## src/rtl/bram_ctrl.sv

```systemverilog
// bram_ctrl: request/response initiator for one single-port block RAM.
//
// Turns a valid/ready request channel (read or write) into BRAM port cycles.
// It tracks the fixed BRAM read latency and returns read data in request order
// on a valid/ready response channel. A credit counter limits the reads that
// are in flight plus the responses already buffered to the FIFO depth. Read
// data therefore always has a FIFO slot, even when the consumer stalls.
//
// Ports:
//   clk        in   rising-edge clock
//   aclr_n     in   asynchronous active-low reset
//   req_valid  in   request present
//   req_ready  out  request accepted when req_valid & req_ready
//   req_we     in   1 = write, 0 = read
//   req_addr   in   word address            [ADDR_]
//   req_wdata  in   write data              [DATA_]
//   rsp_valid  out  read data available
//   rsp_ready  in   consumer takes data when rsp_valid & rsp_ready
//   rsp_rdata  out  read data, request order [DATA_]
//   mem_we     out  BRAM write enable
//   mem_addr   out  BRAM address            [ADDR_]
//   mem_din    out  BRAM write data         [DATA_]
//   mem_dout   in   BRAM read data          [DATA_]

module bram_ctrl #(
    parameter int ADDR_      = 8,
    parameter int DATA_      = 8,
    parameter int LAT_       = 2,
    parameter int RSP_DEPTH_ = 4
) (
    input  logic             clk,
    input  logic             aclr_n,
    input  logic             req_valid,
    output logic             req_ready,
    input  logic             req_we,
    input  logic [ADDR_-1:0] req_addr,
    input  logic [DATA_-1:0] req_wdata,
    output logic             rsp_valid,
    input  logic             rsp_ready,
    output logic [DATA_-1:0] rsp_rdata,
    output logic             mem_we,
    output logic [ADDR_-1:0] mem_addr,
    output logic [DATA_-1:0] mem_din,
    input  logic [DATA_-1:0] mem_dout
);

    localparam int CW = $clog2(RSP_DEPTH_ + 1);
    localparam int PW = (RSP_DEPTH_ > 1) ? $clog2(RSP_DEPTH_) : 1;
    localparam logic [CW-1:0] DEPTH_C = CW'(RSP_DEPTH_);
    localparam logic [PW-1:0] LAST_C  = PW'(RSP_DEPTH_ - 1);

    generate
        if (LAT_ < 1 || LAT_ > 4) begin : g_lat_chk
            $error("bram_ctrl: LAT_ must be in 1..4");
        end
        if (RSP_DEPTH_ < LAT_ + 1) begin : g_depth_chk
            $error("bram_ctrl: RSP_DEPTH_ must be at least LAT_ + 1");
        end
    endgenerate

    logic             rdy_en;
    logic [LAT_-1:0]  pipe;
    logic [CW-1:0]    credit;
    logic [CW-1:0]    occ;
    logic [PW-1:0]    wr_ptr;
    logic [PW-1:0]    rd_ptr;
    logic [DATA_-1:0] fifo [RSP_DEPTH_];

    logic acc;
    logic rd_acc;
    logic push;
    logic pop;

    // rdy_en keeps req_ready low until the first edge after reset release.
    // The rest of req_ready depends only on the credit register, so upstream
    // logic never sees a combinational path from its own valid.
    assign req_ready = rdy_en && (credit < DEPTH_C);
    assign acc       = req_valid & req_ready;
    assign rd_acc    = acc & ~req_we;

    assign mem_we    = acc & req_we;
    assign mem_addr  = req_addr;
    assign mem_din   = req_wdata;

    // Bit LAT_-1 of the pipe marks the cycle in which mem_dout holds the data
    // of the read accepted LAT_ cycles earlier.
    assign push      = pipe[LAT_-1];
    assign rsp_valid = (occ != '0);
    assign pop       = rsp_valid & rsp_ready;
    assign rsp_rdata = fifo[rd_ptr];

    always_ff @(posedge clk or negedge aclr_n) begin
        if (!aclr_n) begin
            rdy_en <= 1'b0;
            pipe   <= '0;
        end else begin
            rdy_en  <= 1'b1;
            pipe[0] <= rd_acc;
            for (int i = 1; i < LAT_; i++) begin
                pipe[i] <= pipe[i-1];
            end
        end
    end

    // Credits cover reads in flight plus buffered responses.
    always_ff @(posedge clk or negedge aclr_n) begin
        if (!aclr_n) begin
            credit <= '0;
        end else begin
            case ({rd_acc, pop})
                2'b10:   credit <= credit + 1'b1;
                2'b01:   credit <= credit - 1'b1;
                default: credit <= credit;
            endcase
        end
    end

    always_ff @(posedge clk or negedge aclr_n) begin
        if (!aclr_n) begin
            occ    <= '0;
            wr_ptr <= '0;
            rd_ptr <= '0;
            for (int i = 0; i < RSP_DEPTH_; i++) begin
                fifo[i] <= '0;
            end
        end else begin
            case ({push, pop})
                2'b10:   occ <= occ + 1'b1;
                2'b01:   occ <= occ - 1'b1;
                default: occ <= occ;
            endcase
            if (push) begin
                fifo[wr_ptr] <= mem_dout;
                wr_ptr       <= (wr_ptr == LAST_C) ? '0 : wr_ptr + 1'b1;
            end
            if (pop) begin
                rd_ptr <= (rd_ptr == LAST_C) ? '0 : rd_ptr + 1'b1;
            end
        end
    end

    // The credit limit guarantees a free slot whenever read data arrives.
    a_no_overflow : assert property (
        @(posedge clk) disable iff (!aclr_n) push |-> (occ < DEPTH_C)
    );

endmodule

```

## config.mk

```make
export PLATFORM = asap7
export DESIGN_NAME = bram_ctrl
export DESIGN_NICKNAME = d
export VERILOG_FILES = /design/src/rtl/bram_ctrl.sv
export SDC_FILE = /design/constraint.sdc
export NUM_CORES = 1
export LEC_CHECK = 0
export BUFFER_PORTS_ARGS = -buffer_cell BUFx2_ASAP7_75t_R
export CAP_MARGIN = 20
export CELL_PAD_IN_SITES_DETAIL_PLACEMENT = 1
export CELL_PAD_IN_SITES_GLOBAL_PLACEMENT = 2
export CORE_MARGIN = 2.5
export CORE_UTILIZATION = 36
export CORNER = TC
export DETAILED_ROUTE_END_ITERATION = 12
export PLACE_DENSITY = 0.77
export SYNTH_ARGS = -nofsm -noshare
export SYNTH_HDL_FRONTEND = slang
export SYNTH_SLANG_ARGS = --single-unit
```

## constraint.sdc

```tcl
# times in ps, capacitances in fF
create_clock -name clk -period 260 [get_ports clk]
set_input_delay 26 -clock clk [delete_from_list [all_inputs] [get_ports clk]]
set_output_delay 26 -clock clk [all_outputs]
set_load 3 [all_outputs]
```

==> flow_metrics.env, run 1 <==
export IMPL_status="finished with violations"
export IMPL_violations="negative hold slack, negative setup slack"
export IMPL_final_cells=385
export IMPL_drcViolationCount=0
export IMPL_async_flop_share_pct=100
export IMPL_use_m3_pct=6.53
export IMPL_finClkSkew_ps=5.03
export IMPL_fin_nets=345
export IMPL_endpoint_kind="primary output"
export IMPL_synth_warnings=1
export IMPL_yosys_most_used_dff="DFFASRHQNx1"
export IMPL_hold_ws_ps=-2.83
export IMPL_gr_usage_m2_pct=7.64
export IMPL_place_hpwl_um=439
export IMPL_overflow=0
export IMPL_io_pins=56
export IMPL_rsz0062_at_grt="true"
export IMPL_drv_cap=0
export IMPL_ir_worst_vdd_v=0.00506
export IMPL_setup_ws_ps=-18.7
export IMPL_drtIter0Drc=38
export IMPL_hold_violations=8
export IMPL_drtPass1Iterations=3
export IMPL_arrival_ps=253
export IMPL_cts_root_buf="BUFx2"
export IMPL_start_kind="flop"
export IMPL_track_usage_pct=3.53
export IMPL_synth_cell_types=26
export IMPL_antenna_cells=0
export IMPL_ctsHtreeMaxLevel=2
export IMPL_crit_reg2reg_launch="credit[2]"
export IMPL_p_per_area_nw_per_um2=25400
export IMPL_syn_avg_cell_area_sq_um=0.143
export IMPL_wire_per_inst_um=1.70
export IMPL_crit_type="reg2out"
export IMPL_grt_pass1_vias=2008
export IMPL_area_growth_pct=18.0
export IMPL_startpoint="rd_ptr[0]"
export IMPL_relSlewSlack_pct=52.9
export IMPL_clk_latency_ps=54
export IMPL_die_width_um=14.8
export IMPL_critPathMaxFanout=10
export IMPL_cts_made_buffers=5
export IMPL_die_h_um=14.8
export IMPL_routed_wl_um=655
export IMPL_critPathRequiredTime_ps=234
export IMPL_grt_max_degree=46
export IMPL_p_leak_uw=0.0265
export IMPL_setup_viol=8
export IMPL_start_util_pct=37.7
export IMPL_rows=35
export IMPL_vias=2131
export IMPL_p_total_uw=1040
export IMPL_port_buffers=23
export IMPL_max_freq_ghz=3.59
export IMPL_slew_viol_final=0
export IMPL_clk_pin_slew_ps=37
export IMPL_grt_busiest_layer="M2"
export IMPL_worst_slew_pin_slew_ps=151
export IMPL_synth_cells=244
export IMPL_fill_cells=629
export IMPL_gp_congestion=0.514
export IMPL_cts_tree="built"
export IMPL_seq_area_frac_synth_pct=49.0
export IMPL_synth_seq_cells=45
export IMPL_min_path_type="in2async"
export IMPL_layout_drive_gt1_share_pct=29.2
export IMPL_dp_cells=365
export IMPL_dieArea_sq_um=220
export IMPL_period_share_pct=107
export IMPL_grtUsagem4_pct=1.17
export IMPL_route_detailed_vias_per_inst=5.54
export IMPL_ant_nets=0
export IMPL_grt_pass1_wl_um=1010
export IMPL_synth_area_sq_um=34.8
export IMPL_clock_sinks=45
export IMPL_period_needed_ps=279
export IMPL_cts_max_path_buffers=2
export IMPL_core_area_sq_um=92.4
-- state kept, by name, indices dropped and copies added, names as in the netlist --
| signal | flops |
|---|---|
| rd_ptr | 2 |
| wr_ptr | 2 |
| rdy_en | 1 |
| fifo | 32 |
| occ | 3 |
| pipe | 2 |
| credit | 3 |
-- path summary, 6_finish.rpt --
| kind | slack [ps] | cells past startpoint | to |
|---|---|---|---|
| max in group asynchronous | 219 | 2 | fifo[13] |
| setup / recovery | -19 | 5 | rsp_rdata[5] |
| hold reg to reg | 45 | 1 | pipe[1] |
| min in group clk | 7 | 4 | pipe[0] |
| setup reg to reg | 25 | 5 | credit[1] |
| hold / removal | -3 | 2 | fifo[20] |
-- cells in the mapped netlist (all sizes together) (2+ instances only) --
| cell | n | area [sq um] |
|---|---|---|
| AND2 | 2 | 0.233 |
| AND3 | 7 | 0.612 |
| AO21 | 42 | 3.69 |
| BUF | 31 | 2.71 |
| DFFASRHQN | 45 | 17.1 |
| INV | 25 | 1.11 |
| NAND2 | 19 | 1.66 |
| NOR2 | 34 | 2.97 |
| OA21 | 10 | 1.02 |
| OA211 | 8 | 0.933 |
| OR3 | 4 | 0.350 |
| OR4 | 2 | 0.219 |
| XNOR2 | 7 | 1.14 |
| XOR2 | 3 | 0.481 |
-- where the power goes --
| part | switching [uW] | internal [uW] |
|---|---|---|
| sequential | 82.5 | 324 |
| clock | 59.1 | 35.9 |
| combinational | 234 | 308 |
-- worst max-delay path, stage by stage (launching register included) --
cell         delay (ps)
DFFASRHQNx1          66
BUFx6f               26
BUFx3                27
OA211x2              34
AO21x1               23
BUFx3                21
-- cells in the final DEF (no fill, tap or decap), types with 3 or more instances in the layout --
| cell type | instances |
|---|---|
| XOR2x2 | 3 |
| TIEHIx1 | 46 |
| AO21x1 | 41 |
| OA21x2 | 10 |
| XNOR2x2 | 6 |
| BUFx3 | 23 |
| DFFASRHQNx1 | 45 |
| BUFx2 | 30 |
| NAND2x1 | 19 |
| OR3x1 | 4 |
| AND3x1 | 7 |
| NOR2x1 | 34 |
| OA211x2 | 8 |
| INVx1 | 23 |
-- routing by layer --
metal / routed length, um / up-vias
M1: - / 854
M2: 262 / 1165
M7: 0 / -
M5: 40 / 2
M6: 0 / 0
M3: 315 / 57
M4: 36 / 53
-- cell families (layout without fill, tap and decap cells) --
kind of cell | Yosys count | in the layout | share of synthesized area [%]
AO/OA/AOI/OAI | 61 | 61 | 16.5
AND/OR/NAND/NOR | 71 | 71 | 18.8
other | 1 | 46 | 0.126
buffers and inverters | 56 | 82 | 11.0
XOR/XNOR | 10 | 10 | 4.65
flip-flops | 45 | 45 | 49.0
-- cell type report --
cell class	count	area (sq um)	area share (%)
clock buffer	6	0.569	1.38
inverter	25	1.12	2.73
multi-input combinational	142	13.9	33.8
sequential	45	17.1	41.5
tap	70	2.04	4.97
tie	46	2.01	4.90
timing repair buffer	51	4.39	10.7
-- timing repair --
| action | CTS | global route |
|---|---|---|
| hold buffers | 9 | 0 |
| resized for setup | 14 | 3 |
| cloned | 0 | 3 |
| setup buffers | 1 | 1 |
| setup endpoints to repair | 8 | 8 |
| hold endpoints to repair | 32 | 0 |
-- through the flow --
stage / TNS, ps / cell area [sq um] / setup slack (ps) / util, %
floorplan: 0 / 36.8 / 22.5 / -
global placement: 0 / 39.0 / 25.3 / 42.3
detailed placement: 0 / 39.0 / 22.3 / 42.3
CTS: -160 / 40.6 / -22.9 / 43.9
global route: -242 / 41.1 / -30.8 / 44.5
finish: -146 / 41.1 / -18.7 / 44.5
No activity file was read; power rests on OpenSTA's default activity.
==> inputs of run 2 (changes only) <==
SKIP_CTS_REPAIR_TIMING = 1   (was unset)
==> run 2 against run 1 <==
The flow finishes with violations (negative setup slack). Power is 2.6% lower. Utilization is 0.47 points lower. Critical endpoint is now rsp_rdata[7]. Sequential share of layout area is 0.45 points higher. Sequential power hardly changed. Global-route usage is 0.067 points lower. Register-to-register slack hardly changed. Largest power group unchanged. Clock-buffer cell count stayed put.
==> flow_metrics.env, run 2 (same netlist as run 1, synthesis figures left out) <==
export IMPL_status="finished with violations"
export IMPL_violations="negative setup slack"
export IMPL_route_detailed_vias_per_inst=5.49
export IMPL_layout_commonest_cell="TIEHIx1"
export IMPL_top_regs="fifo x32, credit x3, occ x3"
export IMPL_fill_cells=629
export IMPL_hold_violations=0
export IMPL_core_area_sq_um=92.4
export IMPL_antenna_cells=0
export IMPL_routed_wl_um=623
export IMPL_port_buffers=23
export IMPL_multiInputGateArea_sq_um=13.9
export IMPL_period_share_pct=107
export IMPL_area_growth_pct=16.7
export IMPL_p_total_uw=1020
export IMPL_critPathMaxStageDelay_ps=72
export IMPL_dieArea_sq_um=220
export IMPL_drv_cap=0
export IMPL_place_hpwl_um=439
export IMPL_cp_slowest_cell="DFFASRHQNx1"
export IMPL_setup_ws_ps=-18.2
export IMPL_worst_slew_pin_slew_ps=141
export IMPL_critical_path_top_delay_family="flip-flops"
export IMPL_min_path_type="in2reg"
export IMPL_pre_cts_ws_ps=22.3
export IMPL_crit_buf_inv=2
export IMPL_startpoint="rd_ptr[0]"
export IMPL_drtPass1Iterations=4
export IMPL_p_per_area_nw_per_um2=25000
export IMPL_layout_common_cells="TIEHIx1 (46), DFFASRHQNx1 (45), AO21x1 (41)"
export IMPL_wire_per_inst_um=1.63
export IMPL_wl_m4_um=47
export IMPL_start_kind="flop"
export IMPL_slew_viol_final=0
export IMPL_seqCellArea_sq_um=17.1
export IMPL_crit_type="reg2out"
export IMPL_overflow=0
export IMPL_grt_pass1_vias=1941
export IMPL_grt_max_degree=46
export IMPL_arrival_ps=252
export IMPL_drcViolationCount=0
export IMPL_fin_nets=342
export IMPL_track_usage_pct=3.46
export IMPL_rsz0062_at_grt="true"
export IMPL_crit_reg2reg_launch="credit[2]"
export IMPL_layout_drive_gt1_share_pct=28.5
export IMPL_cts_made_buffers=5
export IMPL_ant_nets=0
export IMPL_critPathMaxFanout=20
export IMPL_io_pins=56
export IMPL_critPathRequiredTime_ps=234
export IMPL_min_delay_start="req_valid"
export IMPL_gp_congestion=0.514
export IMPL_relSlewSlack_pct=56.0
export IMPL_rows=35
export IMPL_largest_reg_flops=32
export IMPL_clk_pin_slew_ps=35
export IMPL_endpoint_kind="primary output"
export IMPL_setup_viol=8
export IMPL_ctsHtreeMaxLevel=2
export IMPL_finClkSkew_ps=5.30
export IMPL_vias=2097
export IMPL_fin_setup_tns_ps=-122
export IMPL_p_leak_uw=0.0259
export IMPL_grt_pass1_wl_um=987
export IMPL_clock_sinks=45
export IMPL_crit_chain="BUFx6f > NAND2x1 > OA211x2 > AO21x1 > BUFx3"
export IMPL_drtIter0Drc=27
export IMPL_top_register="fifo"
export IMPL_die_h_um=14.8
export IMPL_period_needed_ps=278
export IMPL_ir_worst_vdd_v=0.00491
export IMPL_route_m3_wl_um=299
export IMPL_cts_root_buf="BUFx2"
export IMPL_die_width_um=14.8
export IMPL_cts_tree="built"
export IMPL_max_freq_ghz=3.59
export IMPL_clk_latency_ps=54
export IMPL_drt_m2_wl_um=238
export IMPL_start_util_pct=37.7
export IMPL_cts_max_path_buffers=2
run 2: changes by cell type in the layout (fill, tap and decap cells not counted):
| cell | change |
|---|---|
| BUFx3 | -2 |
| BUFx12f | -1 |
run 2: final cells by class:
cell class | instances | share of cell area [%]
flip-flops and latches | 45 | 42.0
multi-input cells | 142 | 34.2
repair buffers | 48 | 9.72
well taps | 70 | 5.02
tie cells | 46 | 4.95
inverters | 25 | 2.76
clock buffers | 6 | 1.40
run 2: power breakdown:
part | switching (uW) | leakage, uW | total (uW) | internal, uW
registers | 83.6 | 0.00739 | 408 | 324
logic | 223 | 0.0178 | 514 | 291
clock network | 59.4 | 0.000648 | 95.3 | 35.9
total | 366 | 0.0259 | 1020 | 651
run 2: path summary, 6_finish.rpt:
check	to	slack [ps]	cells after the start
max	rsp_rdata[7]	-18	5
min	pipe[0]	6	4
max reg2reg	credit[1]	25	5
min reg2reg	pipe[1]	46	1
max in group asynchronous	rdy_en	205	3
min in group asynchronous	fifo[20]	17	3
run 2: worst min-delay path, delay by kind of cell:
family | cells | cell delay, ps
buffers and inverters | 3 | 31
and+or+nand+nor | 1 | 21
run 2: through the flow:
| step | hold WS, ps | cell area (sq um) | utilization, % | instances |
|---|---|---|---|---|
| after floorplan | 4.84 | 36.8 | - | 289 |
| after global placement | 47.4 | 39.0 | 42.3 | 365 |
| after detailed placement | 47.3 | 39.0 | 42.3 | 365 |
| after CTS | -13.2 | 39.6 | 42.9 | 371 |
| after global routing | 2.41 | 40.7 | 44.0 | 382 |
| final | 5.98 | 40.7 | 44.0 | 382 |
run 2: per-layer routing:
metal / vias up / global-route usage [%]
M1: 848 / -
M2: 1131 / 7.41
M3: 63 / 6.43
M4: 53 / 1.21
M5: 2 / 1.92
M6: 0 / 0.0271
M7: - / 0
==> inputs of run 3 (changes only) <==
BUFFER_PORTS_ARGS = -buffer_cell BUFx3_ASAP7_75t_R   (was -buffer_cell BUFx2_ASAP7_75t_R)
==> run 3 against run 2 <==
The flow still finishes with violations (negative setup slack). Critical path depth unchanged. Via count increased by 5.0%. Design area increased by 2.2%. Register-to-register slack about the same. Combinational power increased by 1%. Die area unchanged. Setup slack got worse by 19 ps. Clock power increased by 7%. First-iteration DRC count increased by 30%. Power increased by 1.3%. Critical path type unchanged.
==> flow_metrics.env, run 3 (same netlist as run 1, synthesis figures left out) <==
export IMPL_status="finished with violations"
export IMPL_violations="negative setup slack"
export IMPL_rr_worst_depth=5
export IMPL_r2r_end="credit[2]"
export IMPL_place_area_sq_um=39.3
export IMPL_setup_viol=8
export IMPL_largest_reg_flops=32
export IMPL_p_per_area_nw_per_um2=24800
export IMPL_setup_ws_ps=-37.4
export IMPL_critPathMaxFanout=32
export IMPL_final_cells=391
export IMPL_p_leak_uw=0.0272
export IMPL_dieArea_sq_um=220
export IMPL_ir_worst_vdd_v=0.00497
export IMPL_rsz0062_at_grt="true"
export IMPL_drtPass1Iterations=2
export IMPL_worst_slew_pin_slew_ps=133
export IMPL_dp_cells=364
export IMPL_startpoint="rd_ptr[0]"
export IMPL_track_usage_pct=3.50
export IMPL_wire_per_inst_um=1.65
export IMPL_critPathRequiredTime_ps=234
export IMPL_ant_nets=0
export IMPL_grt_pass1_vias=2087
export IMPL_cts_root_buf="BUFx2"
export IMPL_slew_viol_final=0
export IMPL_vias=2202
export IMPL_clk_pin_slew_ps=40
export IMPL_max_freq_ghz=3.36
export IMPL_rows=35
export IMPL_cp_slowest_cell="DFFASRHQNx1"
export IMPL_endpoint_kind="primary output"
export IMPL_layout_drive_gt1_share_pct=30.5
export IMPL_period_share_pct=114
export IMPL_drcViolationCount=0
export IMPL_post_route_cell_area_sq_um=41.6
export IMPL_place_hpwl_um=448
export IMPL_layout_common_cells="TIEHIx1 (46), DFFASRHQNx1 (45), AO21x1 (41)"
export IMPL_crit_reg2reg_launch="occ[1]"
export IMPL_start_kind="flop"
export IMPL_overflow=0
export IMPL_cts_tree="built"
export IMPL_start_util_pct=37.7
export IMPL_clk_latency_ps=56
export IMPL_die_h_um=14.8
export IMPL_arrival_ps=271
export IMPL_relSlewSlack_pct=58.4
export IMPL_gp_congestion=0.515
export IMPL_ctsHtreeMaxLevel=2
export IMPL_crit_type="reg2out"
export IMPL_layout_commonest_cell="TIEHIx1"
export IMPL_io_pins=56
export IMPL_cts_made_buffers=5
export IMPL_finClkSkew_ps=6.76
export IMPL_min_path_type="in2reg"
export IMPL_area_growth_pct=19.3
export IMPL_drv_cap=0
export IMPL_top_regs="fifo x32, credit x3, occ x3"
export IMPL_crit_chain="BUFx10 > NAND2x1 > OA211x2 > AO21x1 > BUFx3"
export IMPL_endpoint="rsp_rdata[5]"
export IMPL_clock_sinks=45
export IMPL_top_register="fifo"
export IMPL_r2r_slack_ps=24
export IMPL_antenna_cells=0
export IMPL_grt_pass1_wl_um=1010
export IMPL_grt_max_degree=46
export IMPL_period_needed_ps=297
export IMPL_drtIter0Drc=35
export IMPL_critPathMaxStageDelay_ps=74
export IMPL_core_area_sq_um=92.4
export IMPL_routed_wl_um=645
export IMPL_hold_violations=0
export IMPL_fin_nets=350
export IMPL_route_detailed_vias_per_inst=5.63
export IMPL_die_width_um=14.8
export IMPL_port_buffers=23
export IMPL_cts_max_path_buffers=2
[run 3: changes by cell type in the layout (fill, tap and decap cells not counted), sizes merged]
cell,change
BUF,+8
INV,+1
[run 3: layout make-up]
| cell class | instances | area (sq um) |
|---|---|---|
| inverters | 25 | 1.11 |
| repair buffers | 56 | 4.74 |
| clock buffers | 6 | 0.569 |
| multi-input cells | 142 | 14.0 |
| tie cells | 46 | 2.01 |
| well taps | 70 | 2.04 |
| fillers | 607 | 50.8 |
| clock inverters | 1 | 0.0729 |
| flip-flops and latches | 45 | 17.1 |
[run 3: how the worst min path moves through the flow]
stage                 from        end  slack [ps]  cells past startpoint
2_1_floorplan       aclr_n  credit[0]           5                      0
3_3_place_gp       pipe[0]    pipe[1]          48                      1
3_5_place_dp       pipe[0]    pipe[1]          48                      1
4_1_cts        mem_dout[5]   fifo[13]         -18                      2
5_1_grt        mem_dout[7]   fifo[31]         0.1                      3
6_report       mem_dout[0]   fifo[16]           3                      3
[run 3: where the power goes]
group | switching (uW) | internal (uW)
Sequential | 84.0 | 324
Combinational | 227 | 294
Clock | 64.3 | 37.4
Total | 375 | 655
[run 3: critical path: cells and delay by family (launching register included)]
| kind | cells | cell delay [ps] |
|---|---|---|
| flip-flops | 1 | 74 |
| AO/OA/AOI/OAI | 2 | 60 |
| buffers and inverters | 2 | 58 |
| AND/OR/NAND/NOR | 1 | 12 |
[run 3: layer usage]
layer / vias up / wire length (um) / track usage, %
M1: 866 / - / -
M2: 1215 / 260 / 7.34
M3: 67 / 305 / 6.73
M4: 52 / 47 / 1.24
M5: 2 / 31 / 1.78
M6: 0 / 0 / 0.0271
M7: - / 0 / 0
[run 3: through the flow]
stage / power (uW) / hold slack (ps) / setup slack [ps] / util, % / setup TNS [ps]
after detailed placement: 928 / 47.9 / 22.2 / 42.6 / 0
after global routing: 1080 / 0.148 / -49.2 / 45.0 / -368
after CTS: 1030 / -17.6 / -38.8 / 43.3 / -306
after global placement: 922 / 48.1 / 25.2 / 42.6 / 0
final: 1030 / 3.49 / -37.4 / 45.0 / -266
after floorplan: 832 / 4.84 / 22.5 / - / 0
